==> src/rtl/aes_stream_pkg.sv <==
// rtl/aes_stream_pkg.sv - shared state type and sizing helper for the AES stream datapath
package aes_stream_pkg;

    typedef enum logic [1:0] {
        HDR_ST  = 2'd0,
        DATA_ST = 2'd1,
        DROP_ST = 2'd2
    } hs_state_t;

    function automatic int hdr_beats(input int header_size, input int data_width);
        return header_size / data_width;
    endfunction

endpackage

==> src/rtl/header_stripper.sv <==
// rtl/header_stripper.sv - strips a fixed-size header from each packet and forwards only the payload
// Optional HEADER_STRIPPER_CHECK_EN: compares the header against expected_header and drops mismatching payloads.
module header_stripper
    import aes_stream_pkg::*;
#(
    parameter int DATA_WIDTH  = 128,
    parameter int HEADER_SIZE = 256,
    localparam int EMPTY_W    = $clog2(DATA_WIDTH / 8)
) (
    input  logic                   clk,
    input  logic                   rst_n,
    input  logic [DATA_WIDTH-1:0]  data_in_data,
    input  logic                   data_in_valid,
    input  logic                   data_in_sop,
    input  logic                   data_in_eop,
    input  logic [EMPTY_W-1:0]     data_in_empty,
    output logic                   data_in_ready,
    output logic [DATA_WIDTH-1:0]  data_out_data,
    output logic                   data_out_valid,
    output logic                   data_out_sop,
    output logic                   data_out_eop,
    output logic [EMPTY_W-1:0]     data_out_empty,
    input  logic                   data_out_ready,
    output logic [HEADER_SIZE-1:0] header_data,
    output logic                   header_valid,
`ifdef HEADER_STRIPPER_CHECK_EN
    input  logic [HEADER_SIZE-1:0] expected_header,
    output logic                   hdr_mismatch,
`endif
    output logic                   hdr_short_err
);

    localparam int HDR_BEATS = hdr_beats(HEADER_SIZE, DATA_WIDTH);
    localparam int CNT_W     = $clog2(HDR_BEATS) + 1;

    if ((HEADER_SIZE % DATA_WIDTH) != 0 || HEADER_SIZE < DATA_WIDTH) begin : g_bad_params
        $error("header_stripper: HEADER_SIZE must be a nonzero multiple of DATA_WIDTH");
    end

    hs_state_t              state_q, state_d;
    logic [CNT_W-1:0]       hdr_cnt_q, hdr_cnt_d;
    logic [HEADER_SIZE-1:0] hdr_buf_q, hdr_buf_d;
    logic [HEADER_SIZE-1:0] header_data_q, header_data_d;
    logic                   header_valid_q, header_valid_d;
    logic                   short_err_q, short_err_d;
    logic                   first_pl_q, first_pl_d;

    logic                   in_xfer;
    logic                   hdr_xfer;
    logic                   hdr_done;
    logic                   hdr_short;
    logic                   hdr_bad;
    logic [CNT_W-1:0]       hdr_idx;

    // A sop inside the header restarts capture, so it always lands in beat 0.
    always_comb begin
        in_xfer   = data_in_valid & data_in_ready;
        hdr_xfer  = in_xfer & (state_q == HDR_ST);
        hdr_idx   = data_in_sop ? '0 : hdr_cnt_q;
        hdr_short = hdr_xfer & data_in_eop;
        hdr_done  = hdr_xfer & ~data_in_eop & (hdr_idx == CNT_W'(HDR_BEATS - 1));

        hdr_buf_d = hdr_buf_q;
        if (hdr_xfer) begin
            for (int b = 0; b < HDR_BEATS; b++) begin
                if (hdr_idx == CNT_W'(b)) begin
                    hdr_buf_d[HEADER_SIZE-1-DATA_WIDTH*b -: DATA_WIDTH] = data_in_data;
                end
            end
        end

        hdr_cnt_d = hdr_cnt_q;
        if (hdr_xfer) begin
            hdr_cnt_d = (hdr_short | hdr_done) ? '0 : hdr_idx + CNT_W'(1);
        end

        header_data_d  = hdr_done ? hdr_buf_d : header_data_q;
        header_valid_d = hdr_done;
        short_err_d    = hdr_short;

        first_pl_d = first_pl_q;
        if (hdr_done) begin
            first_pl_d = 1'b1;
        end else if (in_xfer && state_q == DATA_ST) begin
            first_pl_d = 1'b0;
        end

`ifdef HEADER_STRIPPER_CHECK_EN
        hdr_bad = hdr_done & (hdr_buf_d != expected_header);
`else
        hdr_bad = 1'b0;
`endif
    end

    always_ff @(posedge clk or negedge rst_n) begin
        if (!rst_n) begin
            state_q <= HDR_ST;
        end else begin
            state_q <= state_d;
        end
    end

    always_comb begin
        state_d = state_q;
        case (state_q)
            HDR_ST:           if (hdr_done) state_d = hdr_bad ? DROP_ST : DATA_ST;
            DATA_ST, DROP_ST: if (in_xfer && data_in_eop) state_d = HDR_ST;
            default:          state_d = HDR_ST;
        endcase
    end

    always_comb begin
        data_in_ready  = 1'b0;
        data_out_valid = 1'b0;
        data_out_data  = '0;
        data_out_sop   = 1'b0;
        data_out_eop   = 1'b0;
        data_out_empty = '0;
        case (state_q)
            HDR_ST, DROP_ST: data_in_ready = 1'b1;
            DATA_ST: begin
                data_in_ready  = data_out_ready;
                data_out_valid = data_in_valid;
                if (data_in_valid) begin
                    data_out_data  = data_in_data;
                    data_out_sop   = first_pl_q;
                    data_out_eop   = data_in_eop;
                    data_out_empty = data_in_eop ? data_in_empty : '0;
                end
            end
            default: ;
        endcase
    end

    always_ff @(posedge clk or negedge rst_n) begin
        if (!rst_n) begin
            hdr_cnt_q      <= '0;
            hdr_buf_q      <= '0;
            header_data_q  <= '0;
            header_valid_q <= 1'b0;
            short_err_q    <= 1'b0;
            first_pl_q     <= 1'b0;
        end else begin
            hdr_cnt_q      <= hdr_cnt_d;
            hdr_buf_q      <= hdr_buf_d;
            header_data_q  <= header_data_d;
            header_valid_q <= header_valid_d;
            short_err_q    <= short_err_d;
            first_pl_q     <= first_pl_d;
        end
    end

`ifdef HEADER_STRIPPER_CHECK_EN
    logic mismatch_q, mismatch_d;

    always_comb begin
        mismatch_d = hdr_bad;
    end

    always_ff @(posedge clk or negedge rst_n) begin
        if (!rst_n) begin
            mismatch_q <= 1'b0;
        end else begin
            mismatch_q <= mismatch_d;
        end
    end

    assign hdr_mismatch = mismatch_q;
`endif

    assign header_data   = header_data_q;
    assign header_valid  = header_valid_q;
    assign hdr_short_err = short_err_q;

endmodule

==> config.mk <==
export PLATFORM = asap7
export DESIGN_NAME = header_stripper
export DESIGN_NICKNAME = d
export VERILOG_FILES = /design/src/rtl/aes_stream_pkg.sv /design/src/rtl/header_stripper.sv
export SDC_FILE = /design/constraint.sdc
export NUM_CORES = 1
export LEC_CHECK = 0
export ABC_AREA = 1
export BUFFER_PORTS_ARGS = -buffer_cell BUFx4_ASAP7_75t_R
export CAP_MARGIN = 20
export CORE_MARGIN = 1.5
export CORE_UTILIZATION = 38
export CORNER = BC
export DETAILED_ROUTE_END_ITERATION = 10
export MAX_ROUTING_LAYER = M5
export PLACE_DENSITY = 0.65
export SLEW_MARGIN = 40
export SYNTH_ARGS = -nofsm -noshare
export SYNTH_HDL_FRONTEND = slang
export SYNTH_SLANG_ARGS = --single-unit
==> constraint.sdc <==
# times in ps, capacitances in fF
create_clock -name clk -period 280 [get_ports clk]
set_clock_uncertainty 15 [all_clocks]
set_input_delay 14 -clock clk [delete_from_list [all_inputs] [get_ports clk]]
set_output_delay 14 -clock clk [all_outputs]
set_load 1 [all_outputs]
==> out/qor.txt, run 1 <==
Setup CP Type: reg2out
Post-layout min period: 271 ps
Clock sinks: 390
Starting Density: 38.3%
RSZ-0062 raised after global routing: yes
Gate power share: 53.1%
Sw Ratio: 38.4%
Clk pwr share: 13.1%
CP endpoint kind: output pin
DPL Wire Length: 5.90 mm
DRC Markers: 0
DRT Pass-1 Iters: 4
Commonest cells after routing, fill and taps aside: BUFx2 (912), OAI21x1 (768), BUFx4 (529), INVx1 (522)
Period utilisation layout: 96.8%
#FFs+latches synth: 390
Sequential element share of the synthesized area: 51.7%
Die X: 30.4 um
Peak VDD IR: 13.3 mV
Setup TNS: 0 ps
Yosys warns: 1
Critical Path Start Type: register
Setup violators final: 0
Synth Area per Inst: 0.143 sq um
Max FO, Critical Path: 37
Critical Path AT: 242 ps
Rel. slew slack: 48.8%
DR WL/cell: 2.25 um
Syn-to-layout area delta: 53.2%
Synthesized area: 286 sq um
Core footprint: 747 sq um
Clk root buf: BUFx8
Global-route wire length before repair: 12.9 mm
Vias/cell: 6.44
Fmax: 3690 MHz
Largest net degree at the start of global routing: 89
Part of the power in registers: 33.9%
Cts bufs inserted: 21
Most common cell after layout, fill and taps aside: BUFx2
Pwr Density: 26700 mW/mm^2
Post-route ant nets: 0
Global route total overflow: 0
Maxcap violations: 0
Port buffer count: 531
Filler instances: 3377
Status: finished clean
Nets: 3913
Ports: 532
Chip height: 30.4 um
CTS tree: done
Initial DRC count: 518
Overall routing resource usage: 14.0%
Worst-margin pin slew: 164 ps
Share of layout cells above drive strength 1: 41.6%
Core Rows: 101
Longest Clk Path Bufs: 3
Number of inserted diodes: 0
Cell-internal power: 7.20 mW
Cells after synthesis: 1996
Vias in the first global route: 22700
Pwr Total: 11.7 mW
Vias: 26000
Hold crit path type: in2reg
Gpl congestion: 0.626
Final Hold Viols: 0
Pleak: 205 nW
Reg clk slew, reported paths: 16 ps
Post-synth cell types: 18
Req. time, crit path: 251 ps
Sw power: 4.48 mW
Max Transition Viols Final: 0
Die area: 926 sq um
Clock insertion delay at the later pin of the skew report: 70 ps
Drt total wl: 9.10 mm
Max H-tree Level: 1
cell usage after synthesis:
cell | number | area share, %
OAI21x1 | 768 | 31
BUFx3 | 9 | 0.28
BUFx4 | 3 | 0.11
DFFASRHQNx1 | 390 | 52
NOR2x1 | 3 | 0.092
TIEHIx1 | 1 | 0.015
BUFx2 | 149 | 3.8
NAND3x1 | 1 | 0.056
INVx1 | 523 | 8.0
OAI22x1 | 1 | 0.051
AOI21x1 | 3 | 0.12
AND3x1 | 131 | 4.0
OA21x2 | 1 | 0.036
NAND2x2 | 1 | 0.051
AO21x1 | 1 | 0.031
NAND2x1 | 4 | 0.12
AND2x2 | 6 | 0.18
OR2x2 | 1 | 0.031
flip-flops by register name (all words and copies together), names as in the netlist:
| register | count |
|---|---|
| hdr_buf_q | 128 |
| header_valid | 1 |
| hdr_short_err | 1 |
| header_data | 256 |
| first_pl_q | 1 |
| state_q | 1 |
| hdr_cnt_q | 2 |
what timing repair did:
item | 4_1_cts | 5_1_grt
resized for setup | 0 | 6
pin swaps | 0 | 12
endpoints found under the setup margin | 67 | 49
hold buffers | 629 | 281
hold endpoints to repair | 766 | 240
gates cloned | 0 | 1
setup buffers | 1 | 0
power groups by stage:
stage	Clock (mW)	Combinational (mW)	Sequential (mW)
detailed placement	0	5.50	4.02
CTS	1.54	6.00	3.96
global route	1.60	6.49	4.00
global placement	0	5.44	4.00
finish	1.53	6.20	3.96
floorplan	0	3.46	3.97
area by class of cell:
cell class / instances / area, sq um / area share [%]
multi-input combinational: 921 / 104 / 23.6
clock buffer: 28 / 7.49 / 1.71
inverter: 523 / 22.9 / 5.23
sequential: 390 / 148 / 33.8
clock inverter: 9 / 0.787 / 0.180
timing repair buffer: 1528 / 131 / 29.9
tie: 390 / 17.1 / 3.89
tap: 253 / 7.38 / 1.68
kinds of logic after synthesis:
logic type / after synthesis / synth area share [%]
AOI/OAI and AO/OA: 774 / 31.6
other: 1 / 0.0153
DFF: 390 / 51.7
buffers and inverters: 684 / 12.2
and+or+nand+nor: 147 / 4.54
through the flow:
step | util [%] | area (sq um) | cells | setup slack [ps] | hold slack, ps
after floorplan | - | 303 | 2385 | 73.7 | -17.9
after global routing | 58.7 | 438 | 4042 | -4.29 | 0.0802
after global placement | 48.4 | 362 | 3089 | 37.7 | 16.8
final | 58.7 | 438 | 4042 | 9.04 | 2.78
after detailed placement | 48.4 | 362 | 3089 | 33.5 | 16.6
after CTS | 55.7 | 416 | 3756 | 4.94 | -54.6
routing by layer:
metal | vias up | wire length, um | GRT usage [%]
M2 | 14300 | 3040 | 24.2
M5 | 0 | 315 | 2.15
M7 | - | 0 | -
M1 | 9389 | - | -
M3 | 2016 | 4450 | 21.9
M4 | 315 | 1300 | 4.59
M6 | 0 | 0 | -
worst max-delay path, cell delays in order, from the launching register on:
cell	delay, ps
DFFASRHQNx1	46
INVx2	12
BUFx6f	20
BUFx4f	31
AND3x1	27
BUFx4	19
worst paths after layout:
kind	startpoint	end	slack, ps	cells after the start
max in group asynchronous	rst_n	header_data[100]$_DFFE_PN0P_	134	9
min	data_in_data[75]	hdr_buf_q[203]$_DFF_PN0_	3	7
max reg2reg	hdr_cnt_q[0]$_DFFE_PN0P_	header_data[175]$_DFFE_PN0P_	10	8
min in group asynchronous	rst_n	header_data[57]$_DFFE_PN0P_	14	7
min reg2reg	hdr_buf_q[171]$_DFF_PN0_	header_data[171]$_DFFE_PN0P_	27	3
max	state_q[0]$_DFFE_PN0P_	data_out_data[46]	9	5
(Power assumes the default switching activity.)
==> run 2, diff against run 1 <==
PLACE_DENSITY = 0.58   (was 0.65)
clock period = 267 ps   (was 280 ps; I/O delays follow)
==> run 2 against run 1 <==
The flow now finishes with violations (negative setup slack); combinational power grew 5.5%; sequential share of layout area fell by 0.33 points; global-route usage down 0.088 points.
==> out/qor.txt, run 2 (synthesis results as in run 1) <==
CP endpoint kind: output pin
Post-route ant nets: 0 (unchanged)
Port buffer count: 531 (unchanged)
Clk root buf: BUFx8
Number of inserted diodes: 0 (unchanged)
Gpl congestion: 0.618 (-1.3%)
Setup violators final: 70 (+70)
Core footprint: 747 sq um (unchanged)
Overall routing resource usage: 14.0% (-0.088 points)
Clock insertion delay at the later pin of the skew report: 73 ps (+3 ps)
Cts bufs inserted: 22 (+4.8%)
Core Rows: 101 (unchanged)
Clock sinks: 390 (unchanged)
Ports: 532 (unchanged)
Setup CP Type: reg2out
Reg clk slew, reported paths: 15 ps (about the same)
Peak VDD IR: 16.0 mV (+20%)
Global-route wire length before repair: 12.8 mm (-0.67%)
Syn-to-layout area delta: 54.7%
DRC Markers: 0 (unchanged)
M3 wire length: 4.28 mm (-3.8%)
Utilization after layout: 59.2% (+0.58 points)
DRT Pass-1 Iters: 5 (+1)
CTS tree: done
Status: finished, violations left
Hold crit path type: in2reg
Maxcap violations: 0 (unchanged)
Period utilisation layout: 108%
Commonest cells after routing, fill and taps aside: BUFx2 (933), OAI21x1 (768), INVx1 (522), BUFx4 (496)
Largest net degree at the start of global routing: 81 (-9.0%)
DR WL/cell: 2.21 um (-2.1%)
Fmax: 3470 MHz
Critical path startpoint: state_q[0]$_DFFE_PN0P_
Die area: 926 sq um (unchanged)
DR WL M4: 1.17 mm (-9.7%)
Max H-tree Level: 1 (unchanged)
Rel. slew slack: 41.8% (-7.0 points)
Longest Clk Path Bufs: 3 (unchanged)
Max reg flops: 256 (unchanged)
Critical Path Start Type: register
Worst-margin pin slew: 186 ps (+22.6 ps)
DPL Wire Length: 5.93 mm (+0.50%)
Drt total wl: 8.99 mm (-1.3%)
Most common cell after layout, fill and taps aside: BUFx2
Max Transition Viols Final: 0 (unchanged)
Req. time, crit path: 239 ps (-12 ps)
Share of layout cells above drive strength 1: 42.2% (+0.54 points)
Starting Density: 38.3% (unchanged)
Pwr Density: 27900 mW/mm^2 (+4.7%)
Initial DRC count: 422 (-19%)
RSZ-0062 raised after global routing: yes
Worst setup margin: -20.8 ps (-29.9 ps)
Vias in the first global route: 22500 (-0.61%)
Nets: 3944 (+0.79%)
Vias/cell: 6.34 (-1.6%)
M2 WL: 3.21 mm (+5.9%)
Reg area: 148 sq um (unchanged)
Die X: 30.4 um (unchanged)
Filler instances: 3667 (+8.6%)
Post-layout min period: 288 ps
Final Hold Viols: 0 (unchanged)
FF-to-FF Start: state_q[0]$_DFFE_PN0P_
Vias: 25800 (-0.81%)
Max FO, Critical Path: 56 (+51%)
Failing checks: negative setup slack
Pleak: 209 nW (+1.9%)
Worst min-delay path startpoint: data_in_data[25]
Multi-input gate area: 104 sq um (about the same)
Worst-case register-to-register setup slack: 4 ps (-6 ps)
Critical Path AT: 259 ps (+18 ps)
Global route total overflow: 0 (unchanged)
Pwr Total: 12.4 mW (+5.8%)
Chip height: 30.4 um (unchanged)
## run 2: final timing paths
check                                               end  cells past startpoint
min                            hdr_buf_q[153]$_DFF_PN0_                      7
max reg2reg                 header_data[28]$_DFFE_PN0P_                      9
min reg2reg                header_data[251]$_DFFE_PN0P_                      3
max in group asynchronous   header_data[55]$_DFFE_PN0P_                      7
min in group asynchronous      hdr_buf_q[217]$_DFF_PN0_                      6
max                                   data_out_data[45]                      4
## run 2: routing by layer
metal  GRT usage (%)  vias up  share of wire, %
M1                 -     9452                 -
M2              25.0    14300                36
M3              21.0     1728                48
M4              4.55      320                13
M5              2.15        0               3.5
M6                 -        0                 0
M7                 -        -                 0
## run 2: layout make-up
class / count / area share, %
multi-input combinational: 921 / 23.4
tap: 253 / 1.67
tie: 390 / 3.86
sequential: 390 / 33.4
timing repair buffer: 1558 / 30.4
clock buffer: 28 / 1.76
clock inverter: 11 / 0.283
inverter: 523 / 5.18
## run 2: critical path, stage by stage (launching register included)
cell and delay, ps:
DFFASRHQNx1 49, INVx3 12, BUFx24 21, AND3x1 38
BUFx4f 14
## run 2: power by group
group          total, mW  leakage (nW)  switching [mW]  internal [mW]
Combinational       6.54           155            3.47           3.07
Sequential          4.14          44.9           0.414           3.73
Clock               1.68          8.55           0.829          0.848
Total               12.4           209            4.71           7.65
## run 2: metrics by stage
step / cell area, sq um / setup WS, ps / instances / hold slack [ps] / setup TNS (ps)
after global placement: 362 / 22.5 / 3090 / 7.00 / 0
after CTS: 418 / -2.03 / 3759 / -57.6 / -16.3
final: 442 / -20.8 / 4074 / 4.43 / -761
after global routing: 442 / -22.3 / 4074 / 0.702 / -1148
after floorplan: 303 / 60.7 / 2385 / -18.6 / 0
after detailed placement: 362 / 23.1 / 3090 / 6.81 / 0
## run 2: timing repair
| item | CTS | global route |
|---|---|---|
| resized for setup | 29 | 21 |
| setup endpoints to repair | 125 | 145 |
| gates cloned | 1 | 2 |
| hold buffers | 627 | 305 |
| pin swaps | 26 | 11 |
| setup buffers | 2 | 5 |
| endpoints found under the hold margin | 779 | 260 |
==> run 3, diff against run 2 <==
MAX_ROUTING_LAYER = unset   (was M5)
==> run 3 against run 2 <==
The flow still finishes with violations (negative setup slack); die area did not move; register-to-register slack better by 2 ps; worst hold slack lost 1.7 ps; non-clock buffer count decreased by 14; power shrank 0.50%; worst setup slack lost 9.7 ps; routed wire length down 1.5%; flip-flop and latch count stayed put; core utilization decreased by 0.17 points; final cell count shrank 0.34%; critical path type unchanged.
==> out/qor.txt, run 3 (synthesis results as in run 1) <==
DR WL/cell: 2.18 um (-1.1%)
Port buffer count: 531 (unchanged)
Global-route wire length before repair: 12.8 mm (-0.19%)
Max Transition Viols Final: 0 (unchanged)
Failing checks: negative setup slack
Pleak: 208 nW (-0.46%)
Cell-internal power: 7.63 mW (-0.18%)
Gate power share: 52.6% (-0.3 points)
Maxcap violations: 0 (unchanged)
Depth of the worst hold-timing path: 6 (-1)
Setup CP Type: reg2out
Clk root buf: BUFx8
RR Endpoint: header_data[41]$_DFFE_PN0P_
FF-to-FF Start: state_q[0]$_DFFE_PN0P_
Core footprint: 747 sq um (unchanged)
Die area: 926 sq um (unchanged)
CP endpoint kind: output pin
Critical Path AT: 269 ps (+10 ps)
Number of inserted diodes: 0 (unchanged)
Die X: 30.4 um (unchanged)
Max reg flops: 256 (unchanged)
Non-filler cells, final: 4060 (-0.34%)
Initial DRC count: 424 (+0.47%)
Final Hold Viols: 0 (unchanged)
Worst min-delay path startpoint: data_in_eop
DRC Markers: 0 (unchanged)
RSZ-0062 raised after global routing: yes
Syn-to-layout area delta: 54.2%
Max FO, Critical Path: 66 (+18%)
Worst-margin pin slew: 188 ps (+1.95 ps)
Worst-case register-to-register setup slack: 6 ps (+2 ps)
Clock insertion delay at the later pin of the skew report: 75 ps (about the same)
Reg clk slew, reported paths: 24 ps (+9 ps)
Part of the power in registers: 33.7% (+0.2 points)
Longest Clk Path Bufs: 3 (unchanged)
Utilization after layout: 59.1% (-0.17 points)
Post-layout instance area: 441 sq um (-0.29%)
Most common cell after layout, fill and taps aside: BUFx2
Global route total overflow: 0 (unchanged)
Vias/cell: 6.32 (-0.30%)
Post-layout min period: 298 ps (+9.73 ps)
Vias in the first global route: 22500 (-0.17%)
Cts bufs inserted: 22 (unchanged)
Ports: 532 (unchanged)
Vias: 25700 (-0.64%)
Peak VDD IR: 12.6 mV (-21%)
Req. time, crit path: 239 ps (about the same)
Period utilisation layout: 111% (+3.6 points)
Hold crit path type: in2reg
Share of layout cells above drive strength 1: 41.9% (-0.27 points)
Commonest cells after routing, fill and taps aside: BUFx2 (927), OAI21x1 (768), BUFx4 (529), INVx1 (522)
Largest net degree at the start of global routing: 72 (-11%)
Critical Path Start Type: register
Nets: 3930 (-0.35%)
DRT Pass-1 Iters: 4 (-1)
CTS tree: done
Setup violators final: 88 (+26%)
Gpl congestion: 0.559 (-9.6%)
Post-route ant nets: 0 (unchanged)
Core Rows: 101 (unchanged)
Worst setup margin: -30.6 ps (-9.73 ps)
Starting Density: 38.3% (unchanged)
R2r worst-path depth: 9 (unchanged)
Hold Path End: state_q[0]$_DFFE_PN0P_
Clock sinks: 390 (unchanged)
Overall routing resource usage: 10.7% (-3.3 points)
Rel. slew slack: 41.2% (-0.61 points)
Fmax: 3360 MHz (-3.3%)
Placed Area: 362 sq um (about the same)
Pwr Density: 27900 mW/mm^2 (-0.21%)
Drt total wl: 8.85 mm (-1.5%)
Sw Ratio: 37.9% (-0.20 points)
Setup TNS: -1588 ps (-828 ps)
DPL Wire Length: 5.92 mm (-0.29%)
Status: finished, violations left
Chip height: 30.4 um (unchanged)
Max H-tree Level: 1 (unchanged)
Sw power: 4.67 mW (-1.0%)
Cell Count Post-Placement: 3087 (-0.097%)
Clk pwr share: 13.8% (+0.2 points)
==> run 3: cell types whose count changed in the layout (fill, tap and decap cells not counted), sizes merged <==
cell     previous run  this run
BUF              1586      1574
INV               533       530
CKINVDC             1         2
==> run 3: layout make-up <==
cell class / instances / area [sq um]
Clock buffer: 30 / 8.14
Clock inverter: 9 / 1.27
Fill cell: 3656 / 306
Inverter: 523 / 22.9
Multi-Input combinational cell: 921 / 104
Sequential cell: 390 / 148
Tap cell: 253 / 7.38
Tie cell: 390 / 17.1
Timing Repair Buffer: 1544 / 133
==> run 3: per-stage QoR <==
step                      worst slack (ps)  hold WS, ps  total power [mW]
after global placement                14.3         2.37              9.93
after CTS                            -4.88        -57.0              12.2
final                                -30.6         2.77              12.3
after detailed placement              17.7         1.83              9.99
after global routing                 -32.7        0.579              12.8
after floorplan                       60.7        -18.6              7.80
==> run 3: power by group through the flow <==
stage	clock network, mW	registers [mW]	logic, mW
after floorplan	0	4.17	3.63
after global placement	0	4.20	5.73
after detailed placement	0	4.20	5.79
after CTS	1.71	4.15	6.32
after global routing	1.78	4.18	6.80
final	1.69	4.14	6.47
==> run 3: repair_timing <==
item                       CTS  global route
setup buffers                1             3
hold buffers               627           298
gates resized for setup      4             5
gates cloned                 0             1
hold endpoints to repair   779           249
setup endpoints to repair  107           154
pin swaps                   53            42
==> run 3: critical path, stage by stage (launching register included) <==
cell         delay [ps]
DFFASRHQNx1          49
INVx2                14
BUFx12f              17
AND3x1               36
BUFx4                19
==> run 3: layer usage <==
metal  global-route usage [%]  vias to the layer above  wire, um
M2                       24.1                    14200      3120
M4                       4.37                      306      1090
M6                          0                        0         0
M3                       21.6                     1722      4320
M1                          -                     9424         -
M7                          0                        -         0
M5                       2.36                        2       325
==> run 3: worst max path at each step <==
stage / to / slack (ps) / from
2_1_floorplan: header_data[235]$_DFFE_PN0P_ / 61 / state_q[0]$_DFFE_PN0P_
3_3_place_gp: header_data[223]$_DFFE_PN0P_ / 14 / state_q[0]$_DFFE_PN0P_
3_5_place_dp: header_data[230]$_DFFE_PN0P_ / 18 / state_q[0]$_DFFE_PN0P_
4_1_cts: data_out_data[39] / -5 / state_q[0]$_DFFE_PN0P_
5_1_grt: data_out_data[46] / -33 / state_q[0]$_DFFE_PN0P_
6_report: data_out_data[84] / -31 / state_q[0]$_DFFE_PN0P_
